## src/rtl/riscv_mem_arbiter_pkg.sv

```systemverilog
// Shared types for the byte-serialising data BRAM arbiter.
package riscv_mem_arbiter_pkg;

   // Access size selector carried with every request.
   typedef enum logic [1:0] {
      MASK_B = 2'b00,
      MASK_H = 2'b01,
      MASK_W = 2'b10,
      MASK_X = 2'b11
   } MASK_SEL;

   // Arbiter sequencer states.
   typedef enum logic [1:0] {
      IDLE  = 2'b00,
      ISSUE = 2'b01,
      DRAIN = 2'b10,
      DONE  = 2'b11
   } ArbState;

   localparam int BYTES_PER_WORD = 4;

   // Number of byte beats for an access size; anything but B/H is a full word.
   function automatic logic [2:0] mask_len(input MASK_SEL m);
      case (m)
         MASK_B:  return 3'd1;
         MASK_H:  return 3'd2;
         default: return 3'd4;
      endcase
   endfunction

endpackage

```

## src/rtl/riscv_mem_arbiter_rr.sv

```systemverilog
// Two-way round-robin grant; only meaningful while the sequencer is idle.
module riscv_rr_arbiter
   import riscv_mem_arbiter_pkg::*;
(
   input  logic en,
   input  logic req0,
   input  logic req1,
   input  logic last,
   output logic gnt_vld,
   output logic gnt
);

   // On a tie the port that was not served last wins.
   always_comb begin
      gnt_vld = en & (req0 | req1);
      gnt     = 1'b0;
      if (req0 & req1)
         gnt = ~last;
      else if (req1)
         gnt = 1'b1;
   end

endmodule

```

## src/rtl/riscv_mem_arbiter.sv

```systemverilog
// Shares the byte-wide data BRAM between the LSU (port 0) and the loader/DMA
// (port 1), splitting word/half/byte accesses into consecutive byte beats.
module riscv_mem_arbiter
   import riscv_mem_arbiter_pkg::*;
#(
   parameter int ADDR_LENGTH = 32,
   parameter int WORD_LENGTH = 32
) (
   input  logic                   clk,
   input  logic                   reset,
   input  logic                   req0,
   input  logic                   req1,
   input  logic                   we0,
   input  logic                   we1,
   input  logic [ADDR_LENGTH-1:0] addr0,
   input  logic [ADDR_LENGTH-1:0] addr1,
   input  logic [WORD_LENGTH-1:0] wdata0,
   input  logic [WORD_LENGTH-1:0] wdata1,
   input  MASK_SEL                mask0,
   input  MASK_SEL                mask1,
   output logic                   ack0,
   output logic                   ack1,
   output logic [WORD_LENGTH-1:0] rdata0,
   output logic [WORD_LENGTH-1:0] rdata1,
   output logic                   bram_we,
   output logic [ADDR_LENGTH-1:0] bram_waddr,
   output logic [ADDR_LENGTH-1:0] bram_raddr,
   output logic [7:0]             bram_wdata,
   input  logic [7:0]             bram_dout,
   output logic                   busy,
   output logic                   grant
);

   ArbState                             state;
   logic                                gnt_vld;
   logic                                gnt_port;
   logic                                cur_we;
   logic [ADDR_LENGTH-1:0]              cur_addr;
   logic [BYTES_PER_WORD-1:0][7:0]      cur_wdata;
   logic [BYTES_PER_WORD-1:0][7:0]      rbuf;
   logic [BYTES_PER_WORD-1:0][7:0]      rword;
   logic [2:0]                          num;
   logic [1:0]                          idx;
   logic [1:0]                          idx_n;
   logic [1:0]                          last_lane;
   logic                                sel_we;
   logic [ADDR_LENGTH-1:0]              sel_addr;
   logic [WORD_LENGTH-1:0]              sel_wdata;
   MASK_SEL                             sel_mask;

   riscv_rr_arbiter u_arb (
      .en      (state == IDLE),
      .req0    (req0),
      .req1    (req1),
      .last    (grant),
      .gnt_vld (gnt_vld),
      .gnt     (gnt_port)
   );

   // Steer the winning port's request fields toward the latch.
   always_comb begin
      sel_we    = gnt_port ? we1    : we0;
      sel_addr  = gnt_port ? addr1  : addr0;
      sel_wdata = gnt_port ? wdata1 : wdata0;
      sel_mask  = gnt_port ? mask1  : mask0;
   end

   assign idx_n     = idx + 2'd1;
   assign last_lane = 2'(num - 3'd1);

   // Final read word: earlier lanes from the buffer, last lane straight off the BRAM.
   always_comb begin
      rword            = rbuf;
      rword[last_lane] = bram_dout;
   end

   // Sequencer: latch a granted request, walk its bytes, collect read lanes, ack.
   always_ff @(posedge clk) begin
      if (reset) begin
         state      <= IDLE;
         ack0       <= 1'b0;
         ack1       <= 1'b0;
         rdata0     <= '0;
         rdata1     <= '0;
         bram_we    <= 1'b0;
         bram_waddr <= '0;
         bram_raddr <= '0;
         bram_wdata <= '0;
         busy       <= 1'b0;
         grant      <= 1'b1;
         cur_we     <= 1'b0;
         cur_addr   <= '0;
         cur_wdata  <= '0;
         rbuf       <= '0;
         num        <= 3'd4;
         idx        <= '0;
      end else begin
         ack0 <= 1'b0;
         ack1 <= 1'b0;
         case (state)
            IDLE: begin
               if (gnt_vld) begin
                  grant      <= gnt_port;
                  cur_we     <= sel_we;
                  cur_addr   <= sel_addr;
                  cur_wdata  <= sel_wdata;
                  num        <= mask_len(sel_mask);
                  idx        <= '0;
                  rbuf       <= '0;
                  // byte 0 goes out in the first ISSUE cycle
                  bram_we    <= sel_we;
                  bram_waddr <= sel_addr;
                  bram_raddr <= sel_addr;
                  bram_wdata <= sel_wdata[7:0];
                  busy       <= 1'b1;
                  state      <= ISSUE;
               end
            end
            ISSUE: begin
               // BRAM read data lags the address by one cycle
               if (idx != 2'd0)
                  rbuf[idx - 2'd1] <= bram_dout;
               if (3'(idx) == num - 3'd1) begin
                  bram_we <= 1'b0;
                  if (cur_we) begin
                     ack0  <= ~grant;
                     ack1  <= grant;
                     state <= DONE;
                  end else begin
                     state <= DRAIN;
                  end
               end else begin
                  idx        <= idx_n;
                  bram_we    <= cur_we;
                  bram_waddr <= cur_addr + ADDR_LENGTH'(idx_n);
                  bram_raddr <= cur_addr + ADDR_LENGTH'(idx_n);
                  bram_wdata <= cur_wdata[idx_n];
               end
            end
            DRAIN: begin
               rbuf <= rword;
               if (grant)
                  rdata1 <= rword;
               else
                  rdata0 <= rword;
               ack0  <= ~grant;
               ack1  <= grant;
               state <= DONE;
            end
            DONE: begin
               busy  <= 1'b0;
               state <= IDLE;
            end
            default: state <= IDLE;
         endcase
      end
   end

endmodule

```

## config.mk

```make
export PLATFORM = ihp-sg13g2
export DESIGN_NAME = riscv_mem_arbiter
export DESIGN_NICKNAME = d
export VERILOG_FILES = /design/src/rtl/riscv_mem_arbiter_pkg.sv /design/src/rtl/riscv_mem_arbiter_rr.sv /design/src/rtl/riscv_mem_arbiter.sv
export SDC_FILE = /design/constraint.sdc
export NUM_CORES = 1
export LEC_CHECK = 0
export BUFFER_PORTS_ARGS = -buffer_cell sg13g2_buf_2
export CAP_MARGIN = 20
export CORE_MARGIN = 18
export CORE_UTILIZATION = 32
export DETAILED_ROUTE_END_ITERATION = 16
export SYNTH_ARGS = -nofsm -noshare
export SYNTH_HDL_FRONTEND = slang
export SYNTH_SLANG_ARGS = --single-unit
```

## constraint.sdc

```tcl
create_clock -name clk -period 2.3 [get_ports clk]
set_clock_uncertainty 0.05 [all_clocks]
set_input_delay 0.115 -clock clk [delete_from_list [all_inputs] [get_ports clk]]
set_output_delay 0.115 -clock clk [all_outputs]
set_load 0.02 [all_outputs]
```

==> summary.md, run 1 <==
| Metric | Value |
|---|---|
| Status | completed |
| Pre-Repair DR Iteration Count | 4 |
| Setup TNS | 0 ns |
| Diode count | 0 |
| Num rows | 67 |
| Yosys cell types | 36 |
| Startpoint Class | flip-flop |
| Setup CP Type | flip-flop to flip-flop |
| Skew-Pair Late Insertion Delay | 0.31 ns |
| Max-slew violations | 0 |
| Critical Path AT | 2.01 ns |
| Final worst-path cycle share | 0.8105 |
| Synth Warn # | 1 |
| Initial Util | 0.3260 |
| Via count | approximately 10000 |
| Num tapcells | 0 |
| Worst EP required | ~2.4 ns |
| Vias per cell | 5.645 |
| Die ar. | 86080 um2 |
| Grt total ovfl | 0 |
| Routability cong. | roughly 0.55 |
| Seq/Total Area, Yosys | 0.4922 |
| # port buffers | 286 |
| # Max-Cap Violations | 0 |
| HPWL Detailed | between 40000 and 50000 um |
| Die width | 293.4 um |
| Reg clk slew, reported paths | 0.03 ns |
| Max IR drop VDD | 0.009576 V |
| RSZ-0062 raised after global routing | false |
| Post-Syn Area per Cell | ~16 um2 |
| Clk sinks | 213 |
| CTS Buffer Depth | 3 |
| Syn Inst Count | approximately 1300 |
| Most common library cell in the layout ignoring fill and taps | nor2_1 |
| Starting DRT DRC Count | roughly 600 |
| Ports | 287 |
| Slew headroom | 0.8207 |
| Htree depth | 2 |
| Final setup viols | 0 |
| Largest net degree at the start of global routing | 9 |
| Num CTS Buffers | 32 |
| Post-DP Area | 24830 um2 |
| Top FF cell, synth | dfrbpq_1 |
| Worst min path class | input port to flip-flop |
| CTS tree | built |
| Area Growth Syn to Fin | 24.40% |
| Commonest non-fill, non-tap cells in the layout | 311 x nor2_1, 292 x buf_2, 213 x dfrbpq_1, 213 x tiehi, 124 x nor3_1 |
| # fillers | 4040 |
| Die Y | 293.4 um |
| Tmin final | 1.864 ns |
| Static leakage power | between 2000 and 3000 nW |
| ANT nets after route | 0 |
| Max-fanout violation count | 0 |
| Vias in the first global route | 10710 |
| Synth top area cells | dfrbpq_1 49%, nor2_1 11%, mux2_1 9.1%, nor3_1 5.3%, buf_1 3.1% |
| Worst Path Max Fanout | 8 |
| Yosys top cell by area | dfrbpq_1 |
| Number of post-CTS setup repair buffers | 0 |
| # DRC | 0 |
| First-pass GRT wire length | 77340 um |
| Nets | approximately 2000 |
| Final count of hold timing violations | 0 |
| #FFs+latches synth | 213 |
| Initial antenna violation count | 0 |
| Share of the synthesized area in the top cell type | 0.4922 |
| Core area | 65040 um2 |
| Pwr per Cell Area | roughly 360 nW/um2 |
| Final Instance Area | roughly 26000 um2 |
| Overall global routing resource usage | 0.07695 |
| Crit. End Element | flip-flop |
| Slew @ Worst Pin | between 0.4 and 0.5 ns |
| Wire per inst | 28.71 um |
| Clock root buffer | buf_8 |
| Post-Route WL | 51700 um |
| Mapped cell area | 21200 um2 |
| FMAX | 0.5365 GHz |
| Layout cell share with drive strength beyond 1 | 0.1855 |
-- through the flow --
stage	worst slack [ns]	hold slack (ns)	total power, mW	std cells	util
after detailed placement	0.4510	0.2406	6.541	1759	0.3818
after floorplan	0.9587	0.2174	6.174	1497	-
after global routing	0.2830	0.006051	9.883	1801	0.4055
after global placement	0.5055	0.2345	6.525	1759	0.3818
final	0.4359	0.02620	9.569	1801	0.4055
after CTS	0.4534	0.0005035	9.612	1801	0.4055
-- cell families (layout without fill, tap and decap cells) --
logic type,Yosys count,in the layout,synth area share
AND/OR/NAND/NOR,608,608,0.2329
flip-flops,213,213,0.4922
buffers and inverters,164,468,0.07078
AO/OA/AOI/OAI,161,161,0.08230
multiplexers,114,114,0.1051
XOR/XNOR,24,24,0.01643
other,1,213,0.0003423
-- layout make-up --
cell class / count / area (um2) / share of cell area
sequential: 213 / 10430 / 0.3956
multi-input combinational: 907 / 9259 / 0.3511
timing repair buffer: 415 / 3614 / 0.1370
tie: 213 / 1546 / 0.05861
clock buffer: 34 / 1412 / 0.05352
inverter: 19 / 108.9 / 0.004128
-- sequential cells by signal (all words and copies together) (netlist names), 2 cells and up --
name and count:
bram_raddr 32, rbuf 32, idx 2, num 3
cur_wdata 32, rdata0 32, state 2, cur_addr 32
rdata1 32, bram_wdata 8
-- report_power, final --
group	switching, mW	internal (mW)
Clock	1.10	1.95
Combinational	0.643	0.468
Sequential	0.117	5.28
-- layer usage --
metal / up-vias / part of all wire / wire (um) / track usage
Metal1: 5343 / - / - / -
Metal3: 189 / 0.46 / 23820 / 0.1274
Metal5: - / 0 / 0 / 0
Metal4: 0 / 0.024 / 1244 / 0.0006969
Metal2: 4634 / 0.52 / 26640 / 0.1852
-- critical path, stage by stage, from the launching register on --
cell and delay (ns):
dfrbpq_1 0.23, buf_1 0.14, and2_1 0.12, a221oi_1 0.13, buf_1 0.21, buf_2 0.15, buf_1 0.18, nand4_1 0.19
mux2_1 0.16, nor3_1 0.10, a21o_1 0.09
-- cell usage after synthesis (13+ instances only) --
master and count:
nand2b_1 14, nor2_1 311, xnor2_1 17, nand3_1 14
mux2_1 106, nor3_1 124, buf_2 35, a21o_1 13
dfrbpq_1 213, nand2_1 79, nand4_1 13, a221oi_1 39
buf_1 90, and2_1 18, inv_1 18, a22oi_1 14
a21oi_1 51, o21ai_1 44
-- path summary, 6_finish.rpt --
path	slack (ns)	start	cells after the start	to
min reg2reg	0.25	bram_wdata[1]$_SDFFE_PP0P_	2	bram_wdata[1]$_SDFFE_PP0P_
max	0.44	idx[0]$_SDFFE_PP0P_	10	bram_raddr[11]$_SDFFE_PP0P_
max reg2reg	0.44	idx[0]$_SDFFE_PP0P_	10	bram_raddr[11]$_SDFFE_PP0P_
min	0.03	bram_dout[5]	3	rbuf[29]$_SDFFE_PP0P_
-- repair_timing --
item                      in CTS  in global routing
hold endpoints to repair       8                  0
gates resized for setup        0                  0
hold buffers                   8                  0
Power figures use the tool's default switching activity.
==> run 2: changes to the inputs <==
--- a/config.mk
+++ b/config.mk
@@ -5,6 +5,7 @@
 export SDC_FILE = /design/constraint.sdc
 export NUM_CORES = 1
 export LEC_CHECK = 0
+export ABC_AREA = 1
 export BUFFER_PORTS_ARGS = -buffer_cell sg13g2_buf_2
 export CAP_MARGIN = 20
 export CORE_MARGIN = 18
==> constraint.sdc (replaced) <==
create_clock -name clk -period 1.85 [get_ports clk]
set_clock_uncertainty 0.05 [all_clocks]
set_input_delay 0.0925 -clock clk [delete_from_list [all_inputs] [get_ports clk]]
set_output_delay 0.0925 -clock clk [all_outputs]
set_load 0.02 [all_outputs]
==> run 2 against run 1 <==
The run now ends with negative setup slack unresolved. Critical path depth increased by 8. Clock power is 23% higher. Combinational power rose by 120%. Sequential power is 33% higher. Sequential cell count unchanged. Wire length grew 1.0%.
==> summary.md, run 2 <==
| Metric | Value |
|---|---|
| Status | finished, violations left (was completed) |
| Failing checks | negative setup slack |
| Layout cell share with drive strength beyond 1 | 0.1965 (was 0.1855) |
| Starting DRT DRC Count | 637 (was 583) |
| Most Crowded Layer GR | Metal2 (unchanged) |
| Commonest non-fill, non-tap cells in the layout | 314 x buf_2, 290 x a21oi_1, 229 x o21ai_1 (was 311 x nor2_1, 292 x buf_2, 213 x dfrbpq_1, 213 x tiehi, 124 x nor3_1) |
| Count leader, synth | a21oi_1 (was nor2_1) |
| Routing usage on Metal4 | 0.001942 (was 0.0006969) |
| Syn Inst Count | 1335 (was 1285) |
| Ports | 287 (unchanged) |
| # Max-Cap Violations | 0 (unchanged) |
| Worst Path Max Fanout | 4 (was 8) |
| Area occupied by multi-input gates | 8094 um2 (was 9259 um2) |
| Area Growth Syn to Fin | 35.20% (was 24.40%) |
| Pre-Repair DR Iteration Count | 7 (was 4) |
| Wire per inst | 26.32 um (was 28.71 um) |
| Num tapcells | 0 (unchanged) |
| Die Y | 286.2 um (was 293.4 um) |
| Post-Syn Area per Cell | 15.01 um2 (was 16.50 um2) |
| Yosys cell types | 27 (was 36) |
| Clk sinks | 213 (unchanged) |
| ANT nets after route | 0 (unchanged) |
| Setup CP Type | flip-flop to flip-flop (unchanged) |
| Slew headroom | 0.8130 (was 0.8207) |
| Crit. End Element | flip-flop (unchanged) |
| Metal2 Use GR | 0.2009 (was 0.1852) |
| Top FF cell, synth | dfrbpq_1 (unchanged) |
| Synth Warn # | 1 (unchanged) |
| Max-fanout violation count | 0 (unchanged) |
| # DRC | 0 (unchanged) |
| Clock root buffer | buf_8 (unchanged) |
| Core area | 61330 um2 (was 65040 um2) |
| Routability cong. | 0.5159 (was 0.5508) |
| Seq/Total Area, Yosys | 0.5208 (was 0.4922) |
| Worst min path class | input port to flip-flop (unchanged) |
| WHS | 0.02760 ns (was 0.02620 ns) |
| Seq. cell area | 10440 um2 (was 10430 um2) |
| CTS tree | built (unchanged) |
| Pwr per Cell Area | 494.1 nW/um2 (was 362.8 nW/um2) |
| Num CTS Buffers | 32 (unchanged) |
| Final count of hold timing violations | 0 (unchanged) |
| Setup TNS | -4.958 ns (was 0 ns) |
| Num rows | 65 (was 67) |
| Die width | 286.2 um (was 293.4 um) |
| Mapped cell area | 20040 um2 (was 21200 um2) |
| Nets | 2131 (was 1947) |
| Grt total ovfl | 0 (unchanged) |
| HPWL Detailed | 41900 um (was 42050 um) |
| Tmin final | 2.252 ns (was 1.864 ns) |
| Share of the synthesized area in the top cell type | 0.5208 (was 0.4922) |
| Top cells by count, synth | 292 x a21oi_1, 229 x o21ai_1, 213 x dfrbpq_1 (was 311 x nor2_1, 213 x dfrbpq_1, 124 x nor3_1) |
| Slew @ Worst Pin | 0.4689 ns (was 0.4496 ns) |
| Final setup margin | -0.4019 ns (was 0.4359 ns) |
| Post-DP Area | 24650 um2 (was 24830 um2) |
| Vias per cell | 5.460 (was 5.645) |
| Via count | 10840 (was 10170) |
| # fillers | 3776 (was 4040) |
| Reg clk slew, reported paths | 0.03 ns (about the same) |
| Static leakage power | 2286 nW (was 2554 nW) |
| CTS Buffer Depth | 3 (unchanged) |
| Metal3 usage | 0.1296 (was 0.1274) |
| #FFs+latches synth | 213 (unchanged) |
| Die ar. | 81920 um2 (was 86080 um2) |
| Final core utilization | 0.4417 (was 0.4055) |
| # port buffers | 286 (unchanged) |
| Initial antenna violation count | 0 (unchanged) |
| Yosys top cell by area | dfrbpq_1 (unchanged) |
| Non-Filler Instances | 1985 (was 1801) |
| Placed cells | 1884 (was 1759) |
| First-pass GRT wire length | 78230 um (was 77340 um) |
| Startpoint Class | flip-flop (unchanged) |
| Overall global routing resource usage | 0.08131 (was 0.07695) |
| Pre-CTS WS | -0.2996 ns (was 0.4510 ns) |
| Htree depth | 2 (unchanged) |
| Vias in the first global route | 11150 (was 10710) |
| Final Instance Area | 27090 um2 (was 26370 um2) |
| Diode count | 0 (unchanged) |
| Max IR drop VDD | 0.005502 V (was 0.009576 V) |
| Synth top area cells | dfrbpq_1 52%, a21oi_1 13%, o21ai_1 10%, buf_1 4.9%, nand2_1 4.4% (was dfrbpq_1 49%, nor2_1 11%, mux2_1 9.1%, nor3_1 5.3%, buf_1 3.1%) |
| Worst EP required | 1.98 ns (was 2.44 ns) |
| Critical Path AT | 2.38 ns (was 2.01 ns) |
| Post-Route WL | 52240 um (was 51700 um) |
| Total power | 13.39 mW (was 9.569 mW) |
| Final worst-path cycle share | 1.217 (was 0.8105) |
| RSZ-0062 raised after global routing | true (was false) |
| Most common library cell in the layout ignoring fill and taps | buf_2 (was nor2_1) |
| Max-slew violations | 0 (unchanged) |
| Final setup viols | 18 (was 0) |
| Largest net degree at the start of global routing | 9 (unchanged) |
| Initial Util | 0.3267 (was 0.3260) |
| FMAX | 0.4441 GHz (was 0.5365 GHz) |
| Skew-Pair Late Insertion Delay | 0.30 ns (was 0.31 ns) |
run 2: changes by cell type in the layout (fill, tap and decap cells not counted), moves of 67 or more:
cell,before,now
nor2_1,311,70
a21oi_1,51,290
o21ai_1,44,229
nor3_1,124,7
mux2_1,106,0
inv_1,18,85
run 2: per-layer routing:
| metal | wire [um] | vias to the layer above |
|---|---|---|
| Metal1 | - | 5769 |
| Metal2 | 27950 | 4888 |
| Metal3 | 23150 | 181 |
| Metal4 | 1142 | 0 |
| Metal5 | 0 | - |
run 2: kinds of logic after synthesis:
family,Yosys count,share of synthesized area
other,1,0.0003622
AO/OA/AOI/OAI,567,0.2615
buffers and inverters,226,0.07797
XOR/XNOR,20,0.01449
flip-flops,213,0.5208
AND/OR/NAND/NOR,308,0.1249
run 2: layout make-up:
class,count,share of cell area
timing repair buffer,543,0.1891
clock buffer,34,0.05211
sequential,213,0.3853
tie,213,0.05707
inverter,87,0.01762
multi-input combinational,895,0.2988
run 2: worst paths after layout:
check | start | endpoint | slack, ns | depth (start not counted)
worst max-delay path | idx[0]$_SDFFE_PP0P_ | bram_raddr[29]$_SDFFE_PP0P_ | -0.40 | 18
worst min-delay path | addr1[6] | cur_addr[6]$_SDFFE_PP0P_ | 0.03 | 3
worst max register to register | idx[0]$_SDFFE_PP0P_ | bram_raddr[29]$_SDFFE_PP0P_ | -0.40 | 18
worst min register to register | rbuf[12]$_SDFFE_PP0P_ | rbuf[12]$_SDFFE_PP0P_ | 0.25 | 2
run 2: critical path, cell delays in order, from the launching register on:
cell      delay (ns)
dfrbpq_2        0.19
xnor2_1         0.14
nor2_2          0.10
a21oi_2         0.05
nor3_2          0.11
nand4_1         0.17
nor3_2          0.14
nand4_1         0.11
buf_2           0.11
nor3_2          0.10
nand4_1         0.13
buf_2           0.12
nor3_2          0.16
nand2_2         0.10
nor2_2          0.09
nand3_1         0.09
nand3_1         0.06
nand2_2         0.06
a21oi_2         0.06
run 2: repair_timing:
| action | in CTS | in global routing |
|---|---|---|
| setup buffers | 33 | 7 |
| endpoints found under the setup margin | 16 | 42 |
| hold buffers | 51 | 0 |
| pin swaps | 9 | 24 |
| resized for setup | 9 | 12 |
| endpoints found under the hold margin | 31 | 0 |
run 2: where the power goes:
part | internal [mW] | switching (mW)
combinational | 0.937 | 1.50
sequential | 6.93 | 0.251
clock | 2.42 | 1.34
total | 10.3 | 3.09
